===== src/rtl/branch_cond_unit.sv =====
// Branch condition unit: holds the {S,Z,C,V} flag register, resolves conditional branches and
// offers the target PC to fetch over a valid/ready handshake. Optional counters: BR_PERF_CNT_EN.
module branch_cond_unit #(
    parameter int PC_W   = 16,
    parameter int DISP_W = 8
) (
    input  logic              clk,
    input  logic              reset,
    input  logic              flag_we,
    input  logic              s_in,
    input  logic              z_in,
    input  logic              c_in,
    input  logic              v_in,
    input  logic              br_valid,
    output logic              br_ready,
    input  logic [2:0]        br_cond,
    input  logic [PC_W-1:0]   br_pc,
    input  logic [DISP_W-1:0] br_disp,
    output logic              br_done,
    output logic              br_taken,
    output logic              redirect_valid,
    input  logic              redirect_ready,
    output logic [PC_W-1:0]   redirect_pc,
    output logic [3:0]        flags_q
`ifdef BR_PERF_CNT_EN
    ,
    output logic [15:0]       taken_cnt,
    output logic [15:0]       nt_cnt
`endif
);

    typedef enum logic [0:0] {
        ST_IDLE     = 1'b0,
        ST_REDIRECT = 1'b1
    } state_t;

    localparam logic [2:0] COND_BE  = 3'b000;
    localparam logic [2:0] COND_BLT = 3'b001;
    localparam logic [2:0] COND_BLE = 3'b010;
    localparam logic [2:0] COND_BNE = 3'b011;
    localparam logic [2:0] COND_B   = 3'b100;

    state_t            r_state;
    state_t            w_state_next;
    logic [3:0]        r_flags;
    logic              r_br_done;
    logic              r_br_taken;
    logic [PC_W-1:0]   r_redirect_pc;

    logic              w_eff_s;
    logic              w_eff_z;
    logic              w_eff_v;
    logic              w_cond_true;
    logic              w_accept;
    logic              w_take;
    logic [PC_W-1:0]   w_disp_sext;
    logic [PC_W-1:0]   w_target;

    // A flag write in the same cycle as the branch is visible to that branch.
    assign w_eff_s = flag_we ? s_in : r_flags[3];
    assign w_eff_z = flag_we ? z_in : r_flags[2];
    assign w_eff_v = flag_we ? v_in : r_flags[0];

    always_comb begin
        w_cond_true = 1'b0;
        case (br_cond)
            COND_BE:  w_cond_true = w_eff_z;
            COND_BLT: w_cond_true = w_eff_s ^ w_eff_v;
            COND_BLE: w_cond_true = w_eff_z | (w_eff_s ^ w_eff_v);
            COND_BNE: w_cond_true = ~w_eff_z;
            COND_B:   w_cond_true = 1'b1;
            default:  w_cond_true = 1'b0;
        endcase
    end

    assign w_disp_sext = {{(PC_W-DISP_W){br_disp[DISP_W-1]}}, br_disp};
    assign w_target    = br_pc + PC_W'(1) + w_disp_sext;
    assign w_take      = w_accept & w_cond_true;

    always_comb begin
        w_state_next = r_state;
        br_ready     = 1'b0;
        w_accept     = 1'b0;
        case (r_state)
            ST_IDLE: begin
                br_ready = 1'b1;
                w_accept = br_valid;
                if (br_valid && w_cond_true) begin
                    w_state_next = ST_REDIRECT;
                end
            end
            ST_REDIRECT: begin
                if (redirect_ready) begin
                    w_state_next = ST_IDLE;
                end
            end
            default: w_state_next = ST_IDLE;
        endcase
    end

    always_ff @(posedge clk) begin
        if (reset) begin
            r_state       <= ST_IDLE;
            r_flags       <= 4'b0000;
            r_br_done     <= 1'b0;
            r_br_taken    <= 1'b0;
            r_redirect_pc <= '0;
        end else begin
            r_state    <= w_state_next;
            r_br_done  <= w_accept;
            r_br_taken <= w_take;
            if (flag_we) begin
                r_flags <= {s_in, z_in, c_in, v_in};
            end
            if (w_take) begin
                r_redirect_pc <= w_target;
            end
        end
    end

    assign br_done        = r_br_done;
    assign br_taken       = r_br_taken;
    assign redirect_valid = (r_state == ST_REDIRECT);
    assign redirect_pc    = r_redirect_pc;
    assign flags_q        = r_flags;

`ifdef BR_PERF_CNT_EN
    logic [15:0] r_taken_cnt;
    logic [15:0] r_nt_cnt;

    // Counts follow the registered result pulse, so they lag br_done by one edge.
    always_ff @(posedge clk) begin
        if (reset) begin
            r_taken_cnt <= 16'h0000;
            r_nt_cnt    <= 16'h0000;
        end else if (r_br_done) begin
            if (r_br_taken) begin
                r_taken_cnt <= r_taken_cnt + 16'h0001;
            end else begin
                r_nt_cnt <= r_nt_cnt + 16'h0001;
            end
        end
    end

    assign taken_cnt = r_taken_cnt;
    assign nt_cnt    = r_nt_cnt;
`endif

endmodule


===== config.mk =====
export PLATFORM = ihp-sg13g2
export DESIGN_NAME = branch_cond_unit
export DESIGN_NICKNAME = d
export VERILOG_FILES = /design/src/rtl/branch_cond_unit.sv
export SDC_FILE = /design/constraint.sdc
export NUM_CORES = 1
export LEC_CHECK = 0
export BUFFER_PORTS_ARGS = -buffer_cell sg13g2_buf_2
export CORE_MARGIN = 22
export CORE_UTILIZATION = 57
export CTS_CLUSTER_SIZE = 5
export DETAILED_ROUTE_END_ITERATION = 10
export PLACE_DENSITY = 0.95
export SLEW_MARGIN = 20
export SYNTH_ARGS = -nofsm -noshare
export SYNTH_HDL_FRONTEND = slang
export SYNTH_SLANG_ARGS = --single-unit

===== constraint.sdc =====
create_clock -name clk -period 2.5 [get_ports clk]
set_input_delay 0.625 -clock clk [delete_from_list [all_inputs] [get_ports clk]]
set_output_delay 0.625 -clock clk [all_outputs]
set_load 0.05 [all_outputs]

==> impl_metrics.toml <==
[setup_path]
critical_path_class = "input pin to flip-flop"
cp_cell_sequence = "buf_2 -> buf_1 -> nor2b_1 -> a21oi_1 -> or4_1 -> nand4_1 -> nor2_1 -> nand2_1 -> o21ai_1"
endpoint = "redirect_pc[15]"
rr_startpoint = "redirect_valid"
arrival_ns = 1.94
crit_path_top_delay_cell = "nand4_1"
path_max_fanout = 8
r2r-end = "redirect_pc[15]"
end_kind = "flip-flop"
critical_path_required_ns = 2.56
r2r_cells = 7
rrSetupSlack_ns = 0.98
slowest_delay_ns = 0.33
start_kind = "input pin"
startpoint = "flag_we"

[global_route]
grt_pass1_wl_mm = 10.5
track_usage_pct = 6.81
groute.layer.metal3.usage_pct = 10.0
grt.busiest_layer = "Metal2"
metal2_usage_pct = 18.2
grt-ovfl-total = 0
grt_max_degree = 9
grt_pass1_vias = 1740
antenna_found_initial = 0
globalRoutemetal4Util_pct = 0.104

[hold_path]
hold_class = "flip-flop to flip-flop"

[power_and_ir_drop]
power.switching_w = 0.000215
p_int_w = 0.000679
switching_share_pct = 24.0
power_w = 0.000893
p_comb_share_pct = 22.7
power_density_nw_per_um2 = 238
peakVddDrop_v = 0.00119
pwr-share-clk_pct = 17.1
seqPwrFrac_pct = 60.2
p_leak_nw = 110

[finish]
fillerInstances = 255
stdcell_area_um2 = 3750
nNetsFinal = 337
regArea_um2 = 1130
drive_above_1_share_pct = 21.7
multi_input_area_um2 = 1720
finalNonFillerCells = 300
area_growth_pct = 23.3
n_antenna_cell = 0

[placed_design]
place_hpwl_mm = 5.58
gp_congestion = 0.546
placed_cells = 294
port_buffers = 59
place_area_um2 = 3670

[floorplan]
die_h_um = 117
core_um2 = 5210
die_w_um = 117
rows = 19
io_pins = 60
die_area_um2 = 13700
initial_core_util_pct = 58.4
taps = 0

[logic_synthesis]
syn_area_um2 = 3040
ys_warn_count = 1
synth_cell_types = 31
syn_area_per_cell_um2 = 14.1
ys_ff_latch = 23
ys_seq_area_share_pct = 37.1
netlist_instances = 215

[timing]
fin_worst_skew_ns = 0.00290
clock.fmax_mhz = 533
rsz0062_at_grt = "no"
min_period_over_period_pct = 75.0
slew_viol_final = 0
tightest_slew_ns = 0.363
maxSlewHeadroom_pct = 85.5
timing_hold_violations_final = 0
fin_setup_tns_ns = 0
drv_fanout = 0
final.min_clock_period_ns = 1.87
setup_viol = 0

[drt]
wl_per_cell_um = 22.1
viasPerCell = 5.66
drt_pass1_iterations = 4
via_count = 1698
drtIter0Drc = 91
antenna_left = 0
wl_mm = 6.62
drc = 0

[run]
maxCapViolCount = 0

[clock_network]
clk_pin_slew_worst_paths_ns = 0.04
cts_hold_buf = 0
cts_setup_buffers = 0
cts_resized = 0
cts.sinks = 23
clock_latency_ns = 0.19
cts.path.max_buffers = 2
cts_tree = "built"
cts-root-buf = "buf_4"
numCtsBuffers = 5
htreeDepth = 2

[outcome]
status = "finished clean"
power groups by stage:
| stage | Clock, W | Combinational (W) | Sequential [W] |
|---|---|---|---|
| after global placement | 0 | 0.000197 | 0.000543 |
| after CTS | 0.000156 | 0.000203 | 0.000538 |
| final | 0.000152 | 0.000203 | 0.000538 |
| after floorplan | 0 | 0.0000982 | 0.000584 |
| after detailed placement | 0 | 0.000202 | 0.000544 |
| after global routing | 0.000172 | 0.000221 | 0.000539 |
critical path: cells and delay by family:
family                 cells  cell delay, ns
AND/OR/NAND/NOR            5            0.94
AO/OA/AOI/OAI              2            0.19
buffers and inverters      2            0.19
through the flow:
step / hold slack, ns / util [%] / setup slack [ns]
2_1_floorplan: 0.406 / - / 0.779
3_3_place_gp: 0.276 / 70.5 / 0.560
3_5_place_dp: 0.286 / 70.5 / 0.477
4_1_cts: 0.300 / 72.0 / 0.656
5_1_grt: 0.317 / 72.0 / 0.521
6_report: 0.296 / 72.0 / 0.625
cell usage in the layout, fill, tap and decap left out, types with 7 or more instances in the layout:
cell type / count
nor3_1: 16
a21oi_1: 13
inv_1: 13
nor4_1: 7
nand2b_1: 7
nand2_1: 19
mux2_1: 8
xnor2_1: 13
a21o_1: 7
nand3_1: 8
tiehi: 23
o21ai_1: 14
buf_2: 59
nor2_1: 26
dfrbpq_1: 23
buf_1: 8
cells in the mapped netlist, drive strengths merged:
| cell | n | share of area [%] |
|---|---|---|
| nor2 | 26 | 6.2 |
| dfrbpq | 23 | 37 |
| nand2 | 19 | 4.5 |
| nor3 | 16 | 4.8 |
| a21oi | 14 | 4.4 |
| o21ai | 14 | 4.2 |
| xnor2 | 13 | 6.2 |
| inv | 12 | 2.1 |
| buf | 10 | 4.1 |
| mux2 | 8 | 4.8 |
| nand3 | 8 | 2.4 |
| a21o | 7 | 2.9 |
| nand2b | 7 | 2.1 |
| nor4 | 7 | 2.5 |
| a22oi | 5 | 1.8 |
| and2 | 5 | 1.5 |
| xor2 | 4 | 1.9 |
| nand3b | 3 | 1.3 |
| nor2b | 3 | 0.90 |
| nand4 | 2 | 0.72 |
| or3 | 2 | 0.84 |
| or4 | 2 | 0.96 |
| a221oi | 1 | 0.48 |
| and3 | 1 | 0.42 |
| and4 | 1 | 0.48 |
| or2 | 1 | 0.30 |
| tiehi | 1 | 0.24 |
flip-flops by register name (all words and copies together) (netlist names):
name	cells
redirect_pc	16
flags_q	4
br_done	1
br_taken	1
redirect_valid	1
layer usage:
layer	up-vias	wire length, um
Metal5	-	0
Metal4	0	111
Metal3	29	2840
Metal2	762	3670
Metal1	907	-
how the worst min path moves through the flow:
stage               slack, ns         endpoint             from  cells after the start
floorplan                0.41  redirect_pc[13]  redirect_pc[13]                      2
global placement         0.28  redirect_pc[15]  redirect_pc[15]                      2
detailed placement       0.29  redirect_pc[15]  redirect_pc[15]                      2
CTS                      0.30  redirect_pc[13]  redirect_pc[13]                      2
global route             0.32  redirect_pc[13]  redirect_pc[13]                      2
finish                   0.30   redirect_pc[2]   redirect_pc[2]                      2
cells by family (layout without fill, tap and decap cells):
| logic type | count (synthesis) | in the layout | share of synthesized area, % |
|---|---|---|---|
| flops | 23 | 23 | 37.1 |
| compound gates | 41 | 41 | 13.7 |
| other cells | 1 | 23 | 0.239 |
| buf+inv | 22 | 85 | 6.21 |
| simple gates | 103 | 103 | 29.9 |
| mux | 8 | 8 | 4.78 |
| xor+xnor | 17 | 17 | 8.12 |
layout make-up:
class / count / area share [%]
clock buffer: 5 / 1.94
clock inverter: 1 / 0.145
inverter: 12 / 1.74
multi-input combinational: 169 / 45.8
sequential: 23 / 30.1
tie: 23 / 4.46
timing repair buffer: 67 / 15.8
(Power assumes the default switching activity.)
